## src/rtl/bit_serial_adder_pkg.sv

```systemverilog
// rtl/bit_serial_adder_pkg.sv - shared state encoding and demux helper for the bit-serial adder
package bit_serial_adder_pkg;

  typedef enum logic [1:0] {
    ST_IDLE  = 2'd0,
    ST_SHIFT = 2'd1,
    ST_DONE  = 2'd2
  } state_t;

  // One-hot 1x4 demux: routes d to the output selected by sel.
  function automatic logic [3:0] demux_1x4(input logic d, input logic [1:0] sel);
    logic [3:0] y;
    y      = 4'b0000;
    y[sel] = d;
    return y;
  endfunction

endpackage

```

## src/rtl/fa_using_1x4_demux.sv

```systemverilog
// rtl/fa_using_1x4_demux.sv - combinational 1-bit full adder built from two demux half adders
module fa_using_1x4_demux
  import bit_serial_adder_pkg::*;
(
  input  logic a,
  input  logic b,
  input  logic cin,
  output logic sum,
  output logic carry
);

  logic [3:0] h1;
  logic [3:0] h2;
  logic       s1;

  // Each demux decodes a bit pair: outputs 1/2 mean exactly one is set, output 3 means both.
  assign h1    = demux_1x4(1'b1, {a, b});
  assign s1    = h1[1] | h1[2];
  assign h2    = demux_1x4(1'b1, {s1, cin});
  assign sum   = h2[1] | h2[2];
  assign carry = h1[3] | h2[3];

endmodule

```

## src/rtl/bit_serial_adder.sv

```systemverilog
// rtl/bit_serial_adder.sv - bit-serial WIDTH-bit adder, LSB-first through a single full-adder cell
module bit_serial_adder
  import bit_serial_adder_pkg::*;
#(
  parameter int WIDTH = 8
) (
  input  logic             clk,
  input  logic             rst,
  input  logic             start,
  input  logic [WIDTH-1:0] a,
  input  logic [WIDTH-1:0] b,
  input  logic             cin,
  output logic             busy,
  output logic             done,
  output logic [WIDTH-1:0] sum,
  output logic             cout
);

  localparam int CNT_W = $clog2(WIDTH);
  localparam logic [CNT_W-1:0] CNT_LAST = CNT_W'(WIDTH - 1);

  state_t           state;
  logic [WIDTH-1:0] a_sr;
  logic [WIDTH-1:0] b_sr;
  logic             carry;
  logic [CNT_W-1:0] cnt;
  logic             fa_s;
  logic             fa_c;

  fa_using_1x4_demux u_fa (
    .a    (a_sr[0]),
    .b    (b_sr[0]),
    .cin  (carry),
    .sum  (fa_s),
    .carry(fa_c)
  );

  always_ff @(posedge clk) begin
    if (rst) begin
      state <= ST_IDLE;
      busy  <= 1'b0;
      done  <= 1'b0;
      sum   <= '0;
      cout  <= 1'b0;
      a_sr  <= '0;
      b_sr  <= '0;
      carry <= 1'b0;
      cnt   <= '0;
    end else begin
      case (state)
        ST_IDLE: begin
          done <= 1'b0;
          if (start) begin
            a_sr  <= a;
            b_sr  <= b;
            carry <= cin;
            cnt   <= '0;
            busy  <= 1'b1;
            state <= ST_SHIFT;
          end
        end
        ST_SHIFT: begin
          a_sr  <= a_sr >> 1;
          b_sr  <= b_sr >> 1;
          sum   <= {fa_s, sum[WIDTH-1:1]};
          carry <= fa_c;
          if (cnt == CNT_LAST) begin
            cout  <= fa_c;
            done  <= 1'b1;
            state <= ST_DONE;
          end else begin
            cnt <= cnt + 1'b1;
          end
        end
        ST_DONE: begin
          done  <= 1'b0;
          busy  <= 1'b0;
          state <= ST_IDLE;
        end
        // Illegal code: drop back to IDLE, leaving sum/cout as they were.
        default: begin
          done  <= 1'b0;
          busy  <= 1'b0;
          state <= ST_IDLE;
        end
      endcase
    end
  end

endmodule

```

## config.mk

```make
export PLATFORM = asap7
export DESIGN_NAME = bit_serial_adder
export DESIGN_NICKNAME = d
export VERILOG_FILES = /design/src/rtl/bit_serial_adder_pkg.sv /design/src/rtl/fa_using_1x4_demux.sv /design/src/rtl/bit_serial_adder.sv
export SDC_FILE = /design/constraint.sdc
export NUM_CORES = 1
export LEC_CHECK = 0
export BUFFER_PORTS_ARGS = -buffer_cell BUFx2_ASAP7_75t_R
export CAP_MARGIN = 30
export CORE_UTILIZATION = 59
export CORNER = BC
export CTS_CLUSTER_DIAMETER = 40
export CTS_CLUSTER_SIZE = 8
export DETAILED_ROUTE_END_ITERATION = 8
export PLACE_DENSITY = 0.91
export SLEW_MARGIN = 10
export SYNTH_ARGS = -nofsm -noshare
export SYNTH_HDL_FRONTEND = slang
export SYNTH_SLANG_ARGS = --single-unit
```

## constraint.sdc

```tcl
# times in ps, capacitances in fF
create_clock -name clk -period 450 [get_ports clk]
set_input_delay 45 -clock clk [delete_from_list [all_inputs] [get_ports clk]]
set_output_delay 45 -clock clk [all_outputs]
set_load 1 [all_outputs]
```

==> results.py, run 1 <==
metrics = {
    "status": {
        "status": "complete, no violations",
    },
    "detailed_routing": {
        "wl_m3_um": 179,
        "routed_wl_um": 363,
        "drcViolationCount": 0,
        "vias": 1460,
        "ant_nets": 0,
        "m4WireLength_um": 38,
        "wire_per_inst_um": 1.59,
        "avgViaCountPerCell": 6.38,
        "first_iter_violations": 12,
        "drt-m2-wl_um": 131,
        "dr.pass1.iters": 2,
    },
    "sta": {
        "worst_slew_pin_slew_ps": 114,
        "fmax_mhz": 4980,
        "rsz0062_at_grt": "no",
        "timing.final.crit_share_pct": 44.6,
        "setup_viol_count_final": 0,
        "fin_crit_ps": 201,
        "holdWs_ps": 24.1,
        "slew_headroom_pct": 64.3,
        "finalSetupTns_ps": 0,
        "maxSlewViolCount": 0,
        "hold_viol": 0,
        "fin_worst_skew_ps": 3.35,
    },
    "worst_setup_path": {
        "reg2reg_slack_ps": 249,
        "r2r-start": "state[1]",
        "reg2regPathDepth": 4,
        "worstReg2RegEnd": "a_sr[0]",
        "path_cells": "NAND2x1, BUFx6f, OA21x2, AOI221x1",
        "start_kind": "flip-flop",
        "cp.arrival_ps": 233,
        "cpPeakStageDelay_ps": 70,
        "critPathMaxFanout": 15,
        "critPathSlowestCell": "DFFHQNx1",
        "worst_setup_path_end_kind": "flip-flop",
        "crit_required_ps": 482,
        "worst-setup-path-type": "flip-flop to flip-flop",
    },
    "synthesis": {
        "yosysSeqAreaShare_pct": 43.1,
        "avgSynthCellArea_um2": 0.142,
        "ys_types": 23,
        "synth_top_area_share_pct": 43.1,
        "syn_inst": 157,
        "synth.cell_area_um2": 22.4,
        "synth_warnings": 1,
        "synth_area_leaders": "DFFHQNx1, AOI221x1, NAND2x1, OA21x2, OA211x2",
        "yosysTopAreaCell": "DFFHQNx1",
        "ys_ff_latch": 33,
        "syn-num-nets": 178,
    },
    "clock_tree": {
        "postCtsSetupRepairBufs": 0,
        "cts-root-buf": "BUFx2",
        "path_clk_slew_ps": 25,
        "clock_latency_ps": 38,
        "numCtsBuffers": 5,
        "cts_tree": "built",
        "ctsResizeCount": 0,
        "cts_buffer_depth": 2,
        "cts_sinks": 33,
        "ctsHtreeMaxLevel": 2,
        "cts-hold-fix-buffers": 0,
    },
    "placed_design": {
        "port_buffers": 30,
        "detailed_place_hpwl_um": 278,
        "gp_congestion": 0.471,
    },
    "floorplan": {
        "die_y_um": 8.15,
        "ioPinCount": 31,
        "core_area_um2": 36.2,
        "start_util_pct": 61.7,
        "design.die.area_um2": 66.5,
        "rows": 22,
        "die_w_um": 8.15,
    },
    "global_routing": {
        "track_usage_pct": 7.19,
        "grt_max_degree": 20,
        "grt_overflow_total": 0,
        "grt_pass1_wl_um": 613,
        "grt_pass1_vias": 1431,
    },
    "cells_and_area": {
        "drive_above_1_share_pct": 38.9,
        "num_antenna_cells": 0,
        "nets": 205,
        "regArea_um2": 9.62,
        "fill_cells": 171,
        "syn_to_final_growth_pct": 14.7,
        "multi_input_area_um2": 10.6,
        "final_util_pct": 70.8,
    },
    "run": {
        "maxCapViolCount": 0,
    },
    "min_path": {
        "whs_path_depth": 3,
        "min_path_type": "primary input to flip-flop",
        "whs_endpoint": "b_sr[1]",
        "min_from": "b[1]",
    },
    "pwr": {
        "ir_drop_mv": 2.92,
        "power.leakage_nw": 13.6,
        "power.density_nw_per_um2": 9390,
    },
}
## worst max-delay path, delay by kind of cell, from the launching register on
kind	cells	cell delay, ps
simple gates	1	61
compound gates	2	31
buf+inv	1	28
flops	1	70
## synthesized netlist by cell type
master    count
DFFHQNx1     33
INVx1        20
NAND2x1      18
OA21x2       15
AOI221x1     13
OA211x2      12
AO21x1       11
BUFx2         5
AND2x2        4
OR3x1         4
AND3x1        3
BUFx6f        3
AO22x1        2
AOI211x1      2
BUFx3         2
BUFx4f        2
OAI21x1       2
AO32x1        1
AOI21x1       1
FAx1          1
INVx4         1
NOR2x1        1
OR4x1         1
## cell families after synthesis
| group | share of synthesized area [%] |
|---|---|
| AOI/OAI and AO/OA | 34.1 |
| buffers and inverters | 9.72 |
| DFF | 43.1 |
| and+or+nand+nor | 12.2 |
| adders and majority gates | 0.913 |
## worst max-delay path by stage
stage,from,end,slack [ps]
after floorplan,state[0],cnt[1],303
after global placement,state[1],b_sr[5],209
after detailed placement,state[1],cnt[1],250
after CTS,state[1],a_sr[0],251
after global routing,state[1],a_sr[1],241
final,state[1],a_sr[0],249
## through the flow
stage | setup WS [ps] | total power, mW | instances | instance area [um^2]
2_1_floorplan | 303 | 0.164 | 157 | 22.4
3_3_place_gp | 209 | 0.170 | 219 | 24.6
3_5_place_dp | 250 | 0.172 | 221 | 24.9
4_1_cts | 251 | 0.241 | 229 | 25.6
5_1_grt | 241 | 0.247 | 229 | 25.6
6_report | 249 | 0.241 | 229 | 25.6
## area by class of cell
class	instances	share of cell area, %
Multi-Input combinational cell	91	41.2
Sequential cell	33	37.5
Timing Repair Buffer	32	9.66
Tap cell	44	5.00
Inverter	21	3.75
Clock buffer	6	2.33
Clock inverter	2	0.569
## registers in the layout, summed over array words and instances (netlist names)
register	cells
a_sr	8
b_sr	8
busy	1
carry	1
cnt	3
cout	1
done	1
state	2
sum	8
## power breakdown
part	total (mW)	switching [mW]	leakage, nW	internal (mW)
Clock	0.0731	0.0407	0.544	0.0324
Combinational	0.0433	0.0218	7.73	0.0215
Sequential	0.125	0.00524	5.33	0.119
## per-layer routing
metal	global-route usage [%]	share of wire, %
M3	14.7	49
M7	0	0
M2	14.3	36
M4	3.78	10
M6	0	0
M5	2.47	3.9
## cell usage in the layout, fill, tap and decap left out, drive strengths merged, types with 3 or more instances in the layout
master,netlist,layout
DFFHQN,33,33
OA21,15,15
AOI221,13,13
OA211,12,12
AND2,4,4
OR3,4,4
AND3,3,3
AO21,11,11
BUF,12,38
INV,21,23
NAND2,18,18
Power figures use the tool's default switching activity.
==> inputs of run 2 (changes only) <==
CORE_UTILIZATION = 50   (was 59)
PLACE_DENSITY = 0.83   (was 0.91)
clock period = 170 ps   (was 450 ps; I/O delays follow)
==> results.py, run 2 (synthesis gave the netlist of run 1 again) <==
metrics = {
    "status": {
        "status": "complete, no violations",
    },
    "min_path": {
        "whs_endpoint": "b_sr[4]",
        "min_path_type": "primary input to flip-flop",
        "whs_path_depth": 3,
        "min_from": "b[4]",
    },
    "sta": {
        "hold_viol": 0,
        "rsz0062_at_grt": "no",
        "fin_worst_skew_ps": 4.47,
        "maxSlewViolCount": 0,
        "finalSetupTns_ps": 0,
        "worst_slew_pin_slew_ps": 67.3,
        "slew_headroom_pct": 79.0,
        "timing.final.crit_share_pct": 98.7,
        "fin_crit_ps": 168,
        "fmax_mhz": 5960,
        "setup_ws_ps": 2.22,
        "setup_viol_count_final": 0,
    },
    "pwr": {
        "p_comb_share_pct": 20.0,
        "total_power_mw": 0.621,
        "power.leakage_nw": 14.5,
        "ir_drop_mv": 4.02,
        "clockPowerShare_pct": 26.8,
        "power.internal_mw": 0.445,
        "power.density_nw_per_um2": 22800,
        "power.share.switching_pct": 28.4,
        "switching_power_mw": 0.176,
        "seq_power_share_pct": 53.1,
    },
    "clock_tree": {
        "path_clk_slew_ps": 25,
        "numCtsBuffers": 5,
        "ctsHtreeMaxLevel": 2,
        "cts_tree": "built",
        "cts_buffer_depth": 2,
        "cts_sinks": 33,
        "cts-root-buf": "BUFx2",
        "postCtsSetupRepairBufs": 0,
        "clock_latency_ps": 39,
    },
    "detailed_routing": {
        "vias": 1556,
        "avgViaCountPerCell": 6.15,
        "m4WireLength_um": 30,
        "wl_m3_um": 187,
        "dr.pass1.iters": 2,
        "wire_per_inst_um": 1.54,
        "drcViolationCount": 0,
        "highest_layer": "M5",
        "ant_nets": 0,
        "drt-m2-wl_um": 154,
        "first_iter_violations": 45,
        "routed_wl_um": 390,
    },
    "cells_and_area": {
        "num_antenna_cells": 0,
        "layout_common_cells": "BUFx2, DFFHQNx1, INVx1",
        "final_util_pct": 63.1,
        "drive_above_1_share_pct": 44.9,
        "multi_input_area_um2": 10.6,
        "regArea_um2": 9.62,
        "fill_cells": 214,
        "syn_to_final_growth_pct": 21.5,
        "stdcell_area_um2": 27.2,
        "final_common_cell": "BUFx2",
        "nets": 225,
        "top_regs": "a_sr: 8 flops, b_sr: 8 flops, sum: 8 flops",
    },
    "worst_setup_path": {
        "crit_required_ps": 194,
        "worst-setup-path-type": "flip-flop to flip-flop",
        "r2r-start": "state[0]",
        "cp_top_family": "flip-flops",
        "critPathSlowestCell": "DFFHQNx1",
        "setup.worst_path.start": "state[0]",
        "worst_setup_path_end_kind": "flip-flop",
        "cpPeakStageDelay_ps": 52,
        "start_kind": "flip-flop",
        "crit_buf_inv": 2,
        "path_cells": "INVx4, NAND2x1, BUFx6f, OA21x2, AOI221x1",
        "cp.arrival_ps": 192,
        "reg2regPathDepth": 5,
        "critPathMaxFanout": 38,
        "worstReg2RegEnd": "a_sr[3]",
        "reg2reg_slack_ps": 2,
    },
    "placed_design": {
        "pre_cts_slack_ps": 12.7,
        "dpl-instance-area_um2": 25.4,
        "port_buffers": 30,
        "gp_congestion": 0.483,
        "detailed_place_hpwl_um": 284,
    },
    "global_routing": {
        "track_usage_pct": 6.73,
        "grt_pass1_wl_um": 646,
        "grt_overflow_total": 0,
        "grt_max_degree": 39,
        "grt_pass1_vias": 1516,
    },
    "run": {
        "maxCapViolCount": 0,
    },
    "floorplan": {
        "design.die.area_um2": 75.4,
        "die_y_um": 8.69,
        "ioPinCount": 31,
        "start_util_pct": 51.9,
        "die_w_um": 8.69,
        "core_area_um2": 43.0,
        "rows": 24,
    },
}
[run 2: final cells by class]
| class | count | share of cell area (%) |
|---|---|---|
| repair buffers | 52 | 14.7 |
| well taps | 48 | 5.15 |
| multi-input cells | 91 | 38.9 |
| clock buffers | 7 | 2.04 |
| inverters | 21 | 3.54 |
| flip-flops and latches | 33 | 35.4 |
| clock inverters | 1 | 0.268 |
[run 2: repair_timing]
item	in CTS	in global routing
resized for setup	0	0
hold endpoints to repair	13	2
hold buffers	14	2
[run 2: how the worst max path moves through the flow]
stage	endpoint	cells past startpoint
global placement	b_sr[5]	5
finish	a_sr[3]	5
detailed placement	a_sr[5]	5
floorplan	cnt[1]	5
global route	b_sr[0]	5
CTS	a_sr[5]	5
[run 2: through the flow]
step | hold WS (ps) | cells
6_report | 3.53 | 253
5_1_grt | 2.57 | 253
4_1_cts | 0.508 | 251
3_5_place_dp | 38.7 | 229
3_3_place_gp | 38.5 | 229
2_1_floorplan | 24.8 | 157
[run 2: layer usage]
layer / global-route usage (%) / vias up
M1: - / 641
M6: 0 / 0
M4: 3.62 / 16
M2: 13.2 / 832
M3: 13.1 / 67
M7: 0 / -
M5: 3.11 / 0
[run 2: power groups by stage]
stage | registers [mW] | clock network, mW | logic (mW)
2_1_floorplan | 0.338 | 0 | 0.0975
3_3_place_gp | 0.340 | 0 | 0.114
3_5_place_dp | 0.341 | 0 | 0.116
4_1_cts | 0.330 | 0.166 | 0.124
5_1_grt | 0.331 | 0.176 | 0.130
6_report | 0.330 | 0.167 | 0.124
[run 2: worst min-delay path, cell delays in order]
cell and delay [ps]:
BUFx2 11, AO21x1 12, AO32x1 16
==> inputs of run 3 (changes only) <==
CELL_PAD_IN_SITES_DETAIL_PLACEMENT = 0   (was default)
CELL_PAD_IN_SITES_GLOBAL_PLACEMENT = 2   (was default)
CORE_UTILIZATION = 33   (was 50)
CTS_CLUSTER_SIZE = 14   (was 8)
PLACE_DENSITY = 0.82   (was 0.83)
==> results.py, run 3 (synthesis gave the netlist of run 1 again) <==
metrics = {
    "clock_tree": {
        "cts_buffer_depth": 2,
        "clock_latency_ps": 38,
        "cts_tree": "built",
        "cts-root-buf": "BUFx2",
        "path_clk_slew_ps": 25,
        "numCtsBuffers": 5,
        "cts_sinks": 33,
        "ctsHtreeMaxLevel": 2,
    },
    "sta": {
        "rsz0062_at_grt": "no",
        "hold_viol": 0,
        "fin_worst_skew_ps": 3.74,
        "fin_crit_ps": 161,
        "slew_headroom_pct": 78.0,
        "fmax_mhz": 6220,
        "setup_ws_ps": 9.13,
        "holdWs_ps": 5.38,
        "timing.final.crit_share_pct": 94.6,
        "setup_viol_count_final": 0,
        "worst_slew_pin_slew_ps": 70.4,
        "maxSlewViolCount": 0,
        "finalSetupTns_ps": 0,
    },
    "detailed_routing": {
        "drcViolationCount": 0,
        "routed_wl_um": 404,
        "dr.pass1.iters": 2,
        "first_iter_violations": 26,
        "wire_per_inst_um": 1.50,
        "ant_nets": 0,
        "avgViaCountPerCell": 5.82,
        "vias": 1572,
    },
    "cells_and_area": {
        "syn_to_final_growth_pct": 26.4,
        "final_util_pct": 42.8,
        "drive_above_1_share_pct": 46.7,
        "fill_cells": 324,
        "stdcell_area_um2": 28.2,
        "num_antenna_cells": 0,
        "layout_common_cells": "BUFx2, DFFHQNx1, INVx1",
        "final_common_cell": "BUFx2",
        "top_regs": "a_sr: 8 flops, b_sr: 8 flops, sum: 8 flops",
        "nets": 230,
        "instances_no_fill": 270,
    },
    "floorplan": {
        "design.die.area_um2": 105,
        "start_util_pct": 33.8,
        "die_w_um": 10.2,
        "ioPinCount": 31,
        "core_area_um2": 66.0,
        "die_y_um": 10.2,
        "rows": 30,
    },
    "worst_setup_path": {
        "critPathMaxFanout": 9,
        "worst_setup_path_end_kind": "flip-flop",
        "crit_required_ps": 196,
        "start_kind": "flip-flop",
        "worst-setup-path-type": "flip-flop to flip-flop",
        "cp.arrival_ps": 186,
    },
    "global_routing": {
        "grt_overflow_total": 0,
        "grt_pass1_wl_um": 662,
        "grt_pass1_vias": 1529,
        "track_usage_pct": 5.08,
        "grt_max_degree": 29,
    },
    "pwr": {
        "power.leakage_nw": 15.2,
        "ir_drop_mv": 4.60,
        "power.density_nw_per_um2": 23700,
        "total_power_mw": 0.670,
    },
    "placed_design": {
        "dp_cells": 242,
        "detailed_place_hpwl_um": 290,
        "pre_cts_slack_ps": 11.8,
        "gp_congestion": 0.486,
        "dpl-instance-area_um2": 25.8,
        "port_buffers": 30,
    },
    "status": {
        "status": "complete, no violations",
    },
    "run": {
        "maxCapViolCount": 0,
    },
    "min_path": {
        "min_path_type": "primary input to flip-flop",
    },
}
-- run 3: changes by cell type in the layout (fill, tap and decap cells not counted), sizes merged --
cell and change:
INV -1, BUF +6
-- run 3: what timing repair did --
item	in CTS	in global routing
hold buffers	14	1
resized for setup	0	1
setup buffers	0	5
hold endpoints to repair	14	1
setup endpoints to repair	0	8
-- run 3: path summary, 6_finish.rpt --
check                start  cells past startpoint      end  slack (ps)
setup reg to reg  state[0]                      6  a_sr[2]           9
setup / recovery  state[0]                      6  a_sr[2]           9
hold / removal       start                      3     busy           5
hold reg to reg    b_sr[5]                      1  b_sr[5]          42
-- run 3: area by class of cell --
type / instances / area [um^2] / area share (%)
timing repair buffer: 57 / 4.51 / 16.0
sequential: 33 / 9.64 / 34.1
clock buffer: 8 / 0.831 / 2.94
tap: 60 / 1.75 / 6.20
inverter: 21 / 0.962 / 3.41
multi-input combinational: 91 / 10.6 / 37.4
-- run 3: power by group --
| part | leakage (nW) | internal, mW | switching [mW] |
|---|---|---|---|
| registers | 5.37 | 0.316 | 0.0134 |
| clock network | 0.620 | 0.107 | 0.103 |
| logic | 9.21 | 0.0692 | 0.0616 |
-- run 3: critical path: stages, from the launching register on --
cell and delay, ps:
DFFHQNx2 51, INVx4 9, BUFx6f 14, OA21x2 26, BUFx6f 20, OA21x2 14, AOI221x1 11
-- run 3: metal layers --
metal  vias to the layer above  global-route usage, %  wire length (um)
M7                           -                      0                 0
M6                           0                      0                 0
M5                           0                   2.09                15
M4                          16                   2.48                32
M3                          56                   9.40               188
M2                         849                   11.0               168
M1                         651                      -                 -
